File: src/rtl/mux8_rr_arbiter_pkg.sv
// Shared types and widths for the 8-requester round-robin mux arbiter.
// Holds the FSM state encoding and a one-hot decode helper.
package mux8_arb_pkg;

   localparam int N_REQ = 8;
   localparam int SEL_W = 3;

   typedef enum logic [1:0] {
      ARB_IDLE,
      ARB_GRANT,
      ARB_TURN
   } arb_state_t;

   function automatic logic [N_REQ-1:0] onehot8(input logic [SEL_W-1:0] idx);
      logic [N_REQ-1:0] v;
      v      = '0;
      v[idx] = 1'b1;
      return v;
   endfunction

endpackage

File: src/rtl/rr_pick_8.sv
// Rotating-priority encoder: first set request scanning ptr, ptr+1, ... mod 8.
// Purely combinational; o_found is low when no request is set.
module rr_pick_8
   import mux8_arb_pkg::*;
(
   input  logic [N_REQ-1:0] i_req,
   input  logic [SEL_W-1:0] i_ptr,
   output logic [SEL_W-1:0] o_idx,
   output logic             o_found
);

   logic [SEL_W-1:0] w_pos;

   // Scan farthest offset first so the nearest set bit to ptr wins last.
   always_comb begin
      o_idx   = i_ptr;
      o_found = 1'b0;
      w_pos   = i_ptr;
      for (int i = N_REQ - 1; i >= 0; i--) begin
         w_pos = i_ptr + SEL_W'(i);
         if (i_req[w_pos]) begin
            o_idx   = w_pos;
            o_found = 1'b1;
         end
      end
   end

endmodule

File: src/rtl/mux8_rr_arbiter.sv
// Round-robin owner of a shared 8:1 mux: grants one requester, holds while req stays high,
// forces release after MAX_HOLD cycles under contention, with one dead TURN cycle per handover.
module mux8_rr_arbiter
   import mux8_arb_pkg::*;
#(
   parameter int MAX_HOLD = 16
)
(
   input  logic             clk,
   input  logic             rst,
   input  logic             arb_en,
   input  logic [N_REQ-1:0] req,
   output logic [N_REQ-1:0] gnt,
   output logic [SEL_W-1:0] sel,
   output logic             mux_en,
   output logic             busy,
   output logic             preempt
);

   localparam int              CNT_W   = $clog2(MAX_HOLD + 1);
   localparam logic [CNT_W-1:0] CNT_MAX = CNT_W'(MAX_HOLD - 1);

   arb_state_t       r_state;
   logic [SEL_W-1:0] r_ptr;
   logic [SEL_W-1:0] r_sel;
   logic [CNT_W-1:0] r_hold_cnt;
   logic [N_REQ-1:0] r_gnt;
   logic             r_mux_en;
   logic             r_preempt;

   logic [SEL_W-1:0] w_pick_idx;
   logic             w_pick_found;
   logic             w_can_grant;
   logic             w_owner_req;
   logic             w_contend;
   logic             w_timeout;

   rr_pick_8 u_pick (
      .i_req   (req),
      .i_ptr   (r_ptr),
      .o_idx   (w_pick_idx),
      .o_found (w_pick_found)
   );

   assign w_can_grant = arb_en && w_pick_found;
   assign w_owner_req = req[r_sel];
   assign w_contend   = |(req & ~r_gnt);
   assign w_timeout   = (r_hold_cnt == CNT_MAX) && w_contend;

   always_ff @(posedge clk or posedge rst) begin
      if (rst) begin
         r_state    <= ARB_IDLE;
         r_ptr      <= '0;
         r_sel      <= '0;
         r_hold_cnt <= '0;
         r_gnt      <= '0;
         r_mux_en   <= 1'b0;
         r_preempt  <= 1'b0;
      end else begin
         r_preempt <= 1'b0;
         case (r_state)
            ARB_IDLE, ARB_TURN: begin
               if (w_can_grant) begin
                  r_state    <= ARB_GRANT;
                  r_gnt      <= onehot8(w_pick_idx);
                  r_sel      <= w_pick_idx;
                  r_mux_en   <= 1'b1;
                  r_hold_cnt <= '0;
               end else begin
                  r_state <= ARB_IDLE;
               end
            end
            ARB_GRANT: begin
               if (r_hold_cnt != CNT_MAX)
                  r_hold_cnt <= r_hold_cnt + CNT_W'(1);
               // A release with the owner still requesting can only be a timeout.
               if (!w_owner_req || w_timeout) begin
                  r_state   <= ARB_TURN;
                  r_gnt     <= '0;
                  r_mux_en  <= 1'b0;
                  r_ptr     <= r_sel + SEL_W'(1);
                  r_preempt <= w_owner_req;
               end
            end
            default: r_state <= ARB_IDLE;
         endcase
      end
   end

   assign gnt     = r_gnt;
   assign sel     = r_sel;
   assign mux_en  = r_mux_en;
   assign busy    = (r_state != ARB_IDLE);
   assign preempt = r_preempt;

endmodule

File: config.mk
export PLATFORM = ihp-sg13g2
export DESIGN_NAME = mux8_rr_arbiter
export DESIGN_NICKNAME = d
export VERILOG_FILES = /design/src/rtl/mux8_rr_arbiter_pkg.sv /design/src/rtl/rr_pick_8.sv /design/src/rtl/mux8_rr_arbiter.sv
export SDC_FILE = /design/constraint.sdc
export NUM_CORES = 1
export LEC_CHECK = 0
export BUFFER_PORTS_ARGS = -buffer_cell sg13g2_buf_4
export CORE_ASPECT_RATIO = 0.75
export CORE_MARGIN = 20
export CORE_UTILIZATION = 45
export DETAILED_ROUTE_END_ITERATION = 8
export SKIP_LAST_GASP = 1
export SYNTH_ARGS = -nofsm -noshare
export SYNTH_HDL_FRONTEND = slang
export SYNTH_SLANG_ARGS = --single-unit
File: constraint.sdc
create_clock -name clk -period 2.1 [get_ports clk]
set_input_delay 0.105 -clock clk [delete_from_list [all_inputs] [get_ports clk]]
set_output_delay 0.105 -clock clk [all_outputs]
set_load 0.05 [all_outputs]
==> summary.md, run 1 <==
| Metric | Value |
|---|---|
| Required @ worst endpoint | 2.17 ns |
| Final ANT Viol Nets | 0 |
| Drt total wl | 7.70 mm |
| CP max FO | 7 |
| Ranking of synthesized cells by area | dfrbpq_1 31%, mux4_1 11%, o21ai_1 7.8% |
| Yosys reg bits | 23 |
| Most common cell after layout, fill and taps aside | o21ai_1 |
| Startpoint Class | register |
| Synthesized area | 3610 µm² |
| Reg area | 1130 µm² |
| Largest net degree at the start of global routing | 9 |
| Initial drt markers | 160 |
| I/O pins | 25 |
| CTS buffer count | 5 |
| Worst setup path class | reg2reg |
| Metal3 wire len | 3.85 mm |
| Multi-input gate area | 2120 µm² |
| I/O Buffers | 24 |
| Max-fanout violation count | 0 |
| R2R depth | 8 |
| Horiz. Die Dim | 143 µm |
| Post_cts resized | 0 |
| Root Buffer | buf_4 |
| Metal4 Track Usage GR | 0% |
| Detailed Place HPWL | 6.07 mm |
| Routability cong. | 0.485 |
| VDD IR-drop max | 4.59 mV |
| GRT busiest layer | Metal2 |
| Post-synth cell types | 30 |
| Headroom to the max-slew limit | 88.4% |
| Metal3 Track Usage GR | 12.0% |
| DIE AREA | 16900 µm² |
| Worst-Skew Late Latency | 0.19 ns |
| Crit share post-route | 91.5% |
| Initial antenna violation count | 0 |
| DRT Pass-1 Iters | 4 |
| Vias/cell | 6.85 |
| Share of the synthesized area in the top cell type | 31.2% |
| Die Y | 118 µm |
| All-layer global routing usage | 6.54% |
| Layout fillers | 419 |
| Final hold violations | 0 |
| CTS H-tree depth | 2 |
| GRT overflow | 0 |
| YS warnings | 1 |
| Rows | 19 |
| Avg Inst Size Synth | 15.4 µm² |
| Final Skew | 0.00543 ns |
| P_leak | 239 nW |
| Setup Viol. Count Final | 0 |
| # DRC | 0 |
| Layout Nets | 288 |
| First-pass GRT wire length | 12.7 mm |
| Total number of vias | 1891 |
| Commonest non-fill, non-tap cells in the layout | 31 x o21ai_1, 29 x buf_4, 26 x buf_1 |
| Number of max-cap violations | 0 |
| Wl on Metal2 | 3.59 mm |
| Synth Instances | 235 |
| CTS tree | built |
| Routed len/inst | 27.9 µm |
| Slew Limit Fails | 0 |
| Hold crit path type | in2async |
| CORE AREA | 7410 µm² |
| DP Area | 3870 µm² |
| Metal2 track demand over resource | 14.3% |
| Metal4 routed WL | 247 µm |
| Status | finished, final reports clean |
| Total power | 2.70 mW |
| Area growth from synthesis to layout | 9.79% |
| Critical Path Sink Type | register |
| Critical path arrival | 2.00 ns |
| RSZ-0062 raised after global routing | false |
| Minimum clock period after layout | 1.92 ns |
| Final instance area | 3970 µm² |
| Share of cells above drive strength 1 | 12.3% |
| Bufs on Longest Clock Path | 2 |
| Synth Net Count | 246 |
| Clk pin slew, worst setup/hold paths | 0.05 ns |
| Fin worst setup slack | 0.178 ns |
| Post-synth top area cell | dfrbpq_1 |
| Vias in the first global route | 1957 |
| Clock Sinks | 23 |
| Tap cell count | 0 |
| Slew @ Worst Pin | 0.290 ns |
| N_diodes | 0 |
| Setup TNS | 0 ns |
| Initial core utilization | 48.7% |
| Pre-CTS setup slack | 0.189 ns |
| Fmax | 520 MHz |
| Ys flop type | dfrbpq_1 |
| Power per Cell Area | 681 nW/µm² |
| Post-synthesis sequential area ratio | 31.2% |
-- where the power goes --
| group | total (mW) | internal, mW | switching [mW] |
|---|---|---|---|
| clock | 0.184 | 0.0892 | 0.0946 |
| combinational | 1.58 | 0.719 | 0.864 |
| sequential | 0.933 | 0.816 | 0.117 |
| total | 2.70 | 1.62 | 1.08 |
-- logic make-up after synthesis --
logic type,synth area share (%)
buf+inv,10.0
flops,31.2
xor+xnor,2.01
mux,15.6
compound gates,16.3
simple gates,25.0
-- metrics by stage --
step	utilization, %	cells	hold WS, ns
floorplan	-	235	0.257
global placement	52.2	268	0.272
detailed placement	52.2	268	0.271
CTS	53.3	274	0.212
global route	53.5	276	0.214
finish	53.5	276	0.215
-- flip-flops by register name, indices dropped and copies added (netlist names) --
register and count:
sel 3, r_state 2, mux_en 1, gnt 8, r_hold_cnt 5, r_ptr 3
preempt 1
-- cells in the mapped netlist, drive strengths merged (6+ instances only) --
cell / n
dfrbpq: 23
nor2: 14
a22oi: 6
or2: 6
inv: 9
o21ai: 31
nand3: 6
mux2: 10
nor2b: 12
and2: 7
a21oi: 11
nand2b: 18
mux4: 10
nand2: 20
buf: 19
-- path summary, 6_finish.rpt --
path                                     from            end  slack (ns)
max in group asynchronous                 rst       r_ptr[2]        1.38
worst max-delay path                 r_ptr[1]         sel[2]        0.18
min in group clk                r_hold_cnt[4]  r_hold_cnt[4]        0.28
worst min-delay path                      rst         gnt[6]        0.21
worst min register to register  r_hold_cnt[4]  r_hold_cnt[4]        0.28
worst max register to register       r_ptr[1]         sel[2]        0.18
-- cell type report --
type / count / area share [%]
inverter: 9 / 1.24
timing repair buffer: 54 / 14.8
sequential: 23 / 28.4
clock inverter: 1 / 0.137
multi-input combinational: 184 / 53.6
clock buffer: 5 / 1.83
-- layer usage --
metal	vias up	share of wire, %
Metal3	56	50
Metal2	891	47
Metal1	942	-
Metal5	-	0.29
Metal4	2	3.2
-- timing repair --
action / 4_1_cts / 5_1_grt
endpoints found under the setup margin: 0 / 2
setup buffers: 0 / 2
hold endpoints to repair: 0 / 0
hold buffers: 0 / 0
-- worst max-delay path: stages (launching register included) --
cell      delay (ns)
dfrbpq_1        0.27
buf_2           0.19
mux2_1          0.22
mux2_1          0.13
a221oi_1        0.26
nand4_1         0.26
nand2_1         0.18
or3_1           0.19
and2_1          0.10
(Power assumes the default switching activity.)
==> inputs of run 2 (changes only) <==
RECOVER_POWER = 50   (was not set)
==> summary.md, run 2 (same netlist as run 1, synthesis figures left out) <==
| Metric | Value |
|---|---|
| Final core utilization | 52.3% |
| Vias in the first global route | 1957 |
| Layout Nets | 288 |
| CORE AREA | 7410 µm² |
| Worst setup path class | reg2reg |
| Fmax | 521 MHz |
| Final instance area | 3880 µm² |
| VDD IR-drop max | 4.64 mV |
| CTS tree | built |
| Drt total wl | 7.72 mm |
| Power per Cell Area | 682 nW/µm² |
| CTS H-tree depth | 2 |
| Max-fanout violation count | 0 |
| Startpoint Class | register |
| Area growth from synthesis to layout | 7.38% |
| P_leak | 241 nW |
| Metal4 routed WL | 200 µm |
| Minimum clock period after layout | 1.92 ns |
| Detailed Place HPWL | 6.07 mm |
| Final ANT Viol Nets | 0 |
| CP max FO | 7 |
| Initial drt markers | 129 |
| Setup TNS | 0 ns |
| CTS buffer count | 5 |
| Root Buffer | buf_4 |
| Slew @ Worst Pin | 0.280 ns |
| GRT overflow | 0 |
| Horiz. Die Dim | 143 µm |
| DP Area | 3870 µm² |
| Slew Limit Fails | 0 |
| Routability cong. | 0.485 |
| CP max stage delay | 0.27 ns |
| Die Y | 118 µm |
| Headroom to the max-slew limit | 88.8% |
| Tap cell count | 0 |
| Max reg flops | 8 |
| Crit share post-route | 91.3% |
| RSZ-0062 raised after global routing | false |
| Most common cell after layout, fill and taps aside | buf_1 |
| All-layer global routing usage | 6.54% |
| Final hold violations | 0 |
| Worst-Skew Late Latency | 0.19 ns |
| Required @ worst endpoint | 2.17 ns |
| Critical Path Sink Type | register |
| Initial core utilization | 48.7% |
| Layout fillers | 427 |
| Worst path slowest cell | dfrbpq_1 |
| Total power | 2.64 mW |
| Status | finished, final reports clean |
| Routed len/inst | 28.0 µm |
| First-pass GRT wire length | 12.7 mm |
| Crit-path cells | buf_2 > mux2_1 > mux2_1 > a221oi_1 > nand4_1 > nand2_1 > or3_1 > and2_1 |
| DRT Pass-1 Iters | 4 |
| Vias/cell | 6.85 |
| Share of cells above drive strength 1 | 7.61% |
| I/O Buffers | 24 |
| Most used cell, CP | mux2_1 |
| Largest net degree at the start of global routing | 9 |
| Critical path arrival | 1.99 ns |
| N_diodes | 0 |
| I/O pins | 25 |
| Clock Sinks | 23 |
| Final Skew | 0.00490 ns |
| Hold crit path type | in2reg |
| Clk pin slew, worst setup/hold paths | 0.05 ns |
| Rows | 19 |
| DIE AREA | 16900 µm² |
| # DRC | 0 |
| Initial antenna violation count | 0 |
| Number of max-cap violations | 0 |
| Total number of vias | 1890 |
| Post-CTS Hold Fix Bufs | 0 |
| Commonest non-fill, non-tap cells in the layout | 38 x buf_1, 31 x o21ai_1, 23 x dfrbpq_1 |
| Metal3 wire len | 3.86 mm |
| Bufs on Longest Clock Path | 2 |
| Setup Viol. Count Final | 0 |
| Wl on Metal2 | 3.65 mm |
[run 2: cell count changes in the layout (fill, tap and decap cells not counted), sizes merged]
cell	change
buf	-1
dlygate4sd2	+1
[run 2: final cells by class]
type	instances	area [µm²]	area share [%]
Clock buffer	5	72.6	1.87
Clock inverter	1	5.44	0.140
Inverter	9	49.0	1.26
Multi-Input combinational cell	184	2120	54.8
Sequential cell	23	1130	29.0
Timing Repair Buffer	54	501	12.9
[run 2: final timing paths]
check / to / cells after the start / startpoint / slack (ns)
setup / recovery: sel[2] / 8 / r_ptr[1] / 0.18
hold / removal: mux_en / 4 / arb_en / 0.28
setup reg to reg: sel[2] / 8 / r_ptr[1] / 0.18
hold reg to reg: r_hold_cnt[4] / 2 / r_hold_cnt[4] / 0.28
max in group asynchronous: r_ptr[2] / 4 / rst / 1.25
min in group asynchronous: gnt[6] / 2 / rst / 0.35
[run 2: layer usage]
metal   vias up  part of all wire, %  GRT usage [%]
Metal1      944                    -              -
Metal2      898                   47           14.3
Metal5        -                0.026              0
Metal4        2                  2.6              0
Metal3       46                   50           12.0
[run 2: where the power goes]
| part | switching [mW] | total [mW] | internal, mW |
|---|---|---|---|
| Clock | 0.0940 | 0.183 | 0.0892 |
| Combinational | 0.864 | 1.53 | 0.669 |
| Sequential | 0.112 | 0.928 | 0.816 |
[run 2: timing repair]
action | 4_1_cts | 5_1_grt
hold endpoints to repair | 0 | 0
endpoints found under the setup margin | 0 | 2
resized for setup | 0 | 0
setup buffers | 0 | 2
[run 2: through the flow]
stage               hold slack [ns]  instances  worst slack [ns]
finish                        0.280        276             0.182
global route                  0.287        276            0.0199
CTS                           0.212        274             0.157
global placement              0.272        268             0.262
floorplan                     0.257        235             0.623
detailed placement            0.271        268             0.189
[run 2: critical path, delay by kind of cell (launching register included)]
kind	cells	cell delay, ns
AND/OR/NAND/NOR	4	0.73
buffers and inverters	1	0.19
AO/OA/AOI/OAI	1	0.26
multiplexers	2	0.36
flip-flops	1	0.27
==> inputs of run 3 (changes only) <==
GPL_TIMING_DRIVEN = 0   (was not set)
HOLD_SLACK_MARGIN = 0.12   (was not set)
SYNTH_HIERARCHICAL = 1   (was not set)
==> summary.md, run 3 <==
| Metric | Value |
|---|---|
| R2R depth | 14 |
| Status | finished, final reports clean |
| Crit-path cells | buf_8 > buf_2 > buf_2 > buf_4 > buf_2 > buf_4 > a221oi_1 > a221oi_1 > nand3b_1 > a22oi_1 > buf_2 > nor4_1 > a21oi_1 > nor2_2 |
| Synth Net Count | 293 |
| Horiz. Die Dim | 148 µm |
| R2r setup slk | 0.10 ns |
| Crit path max-delay family | buffers and inverters |
| Clk pin slew, worst setup/hold paths | 0.04 ns |
| # DRC | 0 |
| N_diodes | 0 |
| Placed Cells | 333 |
| Slew Limit Fails | 0 |
| Largest net degree at the start of global routing | 9 |
| Power per Cell Area | 681 nW/µm² |
| FF-to-FF Start | r_ptr[2] |
| Routed len/inst | 27.0 µm |
| WP buf/inv | 7 |
| CTS buffer count | 5 |
| Most common cell after layout, fill and taps aside | buf_1 |
| CP max FO | 8 |
| Area growth from synthesis to layout | 20.8% |
| Metal4 Track Usage GR | 0% |
| VDD IR-drop max | 6.98 mV |
| Worst setup path class | reg2reg |
| Simple-gate share of the synthesized area | 26.8% |
| YS warnings | 4 |
| Synthesized area | 3960 µm² |
| All-layer global routing usage | 7.08% |
| Avg Inst Size Synth | 14.0 µm² |
| Drt total wl | 9.29 mm |
| Crit share post-route | 95.1% |
| Final hold violations | 0 |
| GRT overflow | 0 |
| DIE AREA | 18000 µm² |
| Metal3 Track Usage GR | 13.4% |
| Post-synth cell types | 33 |
| Slew @ Worst Pin | 0.273 ns |
| Final instance area | 4780 µm² |
| Initial antenna violation count | 0 |
| Min-delay src | arb_en |
| Ranking of synthesized cells by area | dfrbpq_1 28%, mux2_1 12%, o21ai_1 6.2% |
| Detailed Place HPWL | 7.26 mm |
| Rows | 20 |
| CTS tree | built |
| Commonest cells in the netlist | 27 x mux2_1, 27 x o21ai_1, 26 x nor2_1 |
| CORE AREA | 8160 µm² |
| Clock Sinks | 23 |
| Ys flop type | dfrbpq_1 |
| Post-CTS Hold Fix Bufs | 0 |
| Share of cells above drive strength 1 | 22.7% |
| CP max stage delay | 0.22 ns |
| First-pass GRT wire length | 14.7 mm |
| Hold crit path type | in2reg |
| WHS Endpoint | sel[0] |
| Total number of vias | 2253 |
| CTS H-tree depth | 2 |
| Initial core utilization | 48.5% |
| Hold Path Stages | 4 |
| Minimum clock period after layout | 2.00 ns |
| Number of max-cap violations | 0 |
| Crit Reg-Reg Endpoint | gnt[0] |
| GRT busiest layer | Metal2 |
| Routability cong. | 0.503 |
| Worst path slowest cell | dfrbpq_2 |
| Non-Filler Instances | 344 |
| Layout Nets | 356 |
| Layout fillers | 480 |
| Post-synthesis sequential area ratio | 28.5% |
| Final core utilization | 58.5% |
| Synth Instances | 282 |
| Vias/cell | 6.55 |
| Critical path arrival | 2.07 ns |
| P_leak | 236 nW |
| Critical Path Sink Type | register |
| Post-synthesis compound-gate area fraction | 17.5% |
| Final Skew | 0.00207 ns |
| Most used cell, CP | buf_2 |
| Post-synth top area cell | dfrbpq_1 |
| DP Area | 4500 µm² |
| DRT Pass-1 Iters | 4 |
| Final ANT Viol Nets | 0 |
| Worst-Skew Late Latency | 0.19 ns |
| Headroom to the max-slew limit | 89.1% |
| Setup Viol. Count Final | 0 |
| Root Buffer | buf_4 |
| Metal2 track demand over resource | 15.1% |
| Largest family of logic cells by synthesized area | simple AND/OR/NAND/NOR gates |
| Tap cell count | 0 |
| Max-fanout violation count | 0 |
| Startpoint Class | register |
| Yosys reg bits | 23 |
| I/O pins | 25 |
| Max reg flops | 8 |
| Bufs on Longest Clock Path | 2 |
| Vias in the first global route | 2424 |
| Commonest non-fill, non-tap cells in the layout | 30 x buf_1, 27 x mux2_1, 27 x o21ai_1, 27 x buf_4, 26 x nor2_1 |
| Mux cell area share after synthesis | 17.7% |
| Fmax | 501 MHz |
| I/O Buffers | 24 |
| XOR/XNOR Fraction of Synth Area | 2.20% |
| Die Y | 121 µm |
| Share of the synthesized area in the top cell type | 28.5% |
| Initial drt markers | 169 |
| Required @ worst endpoint | 2.17 ns |
==> run 3: cell count changes after synthesis, sizes merged, moves of 3 or more <==
cell	before	now
a21oi	11	24
o21ai	31	27
nor2b	12	15
inv	9	13
nor3	4	11
nor2	14	33
nor4	0	7
nand2b	18	3
mux2	10	28
mux4	10	5
==> run 3: where the power goes <==
group          internal, mW  switching [mW]
registers             0.814           0.103
clock network        0.0892          0.0936
logic                 0.990            1.17
total                  1.89            1.36
==> run 3: layer usage <==
metal   wire (µm)  share of wire [%]
Metal2       4070                 44
Metal3       4800                 52
Metal4        392                4.2
Metal5         26               0.28
==> run 3: area by class of cell <==
class / count / area, µm² / share of cell area [%]
flip-flops and latches: 23 / 1130 / 23.7
inverters: 13 / 74.4 / 1.56
plain buffers: 20 / 267 / 5.58
clock buffers: 5 / 72.6 / 1.52
multi-input cells: 225 / 2570 / 53.7
clock inverters: 1 / 5.44 / 0.114
repair buffers: 57 / 662 / 13.9
==> run 3: how the worst max path moves through the flow <==
stage | endpoint | from | cells past startpoint
4_1_cts | gnt[6] | r_ptr[2] | 14
6_report | gnt[0] | r_ptr[2] | 14
3_3_place_gp | gnt[3] | r_ptr[1] | 15
3_5_place_dp | gnt[3] | r_ptr[1] | 19
2_1_floorplan | gnt[5] | r_ptr[1] | 15
5_1_grt | gnt[4] | r_ptr[2] | 14
==> run 3: metrics by stage <==
stage | hold WS (ns) | total power, mW | setup slack (ns) | TNS [ns]
2_1_floorplan | 0.281 | 2.34 | 0.257 | 0
3_3_place_gp | 0.287 | 2.78 | -0.144 | -0.883
3_5_place_dp | 0.298 | 2.86 | -0.480 | -5.48
4_1_cts | 0.193 | 3.11 | 0.00643 | 0
5_1_grt | 0.186 | 3.46 | -0.00395 | -0.00395
6_report | 0.178 | 3.25 | 0.102 | 0
==> run 3: cell families after synthesis <==
kind of cell / count (synthesis)
simple gates: 119
compound gates: 67
buf+inv: 34
mux: 33
flops: 23
xor+xnor: 6
==> run 3: worst min-delay path: stages <==
cell and delay [ns]:
buf_4 0.06, nand2_2 0.04, nor2_2 0.04, o21ai_1 0.07
==> run 3: timing repair <==
item	4_1_cts	5_1_grt
setup buffers	2	5
setup endpoints to repair	17	14
hold endpoints to repair	0	0
pin swaps	3	8
gates resized for setup	19	27
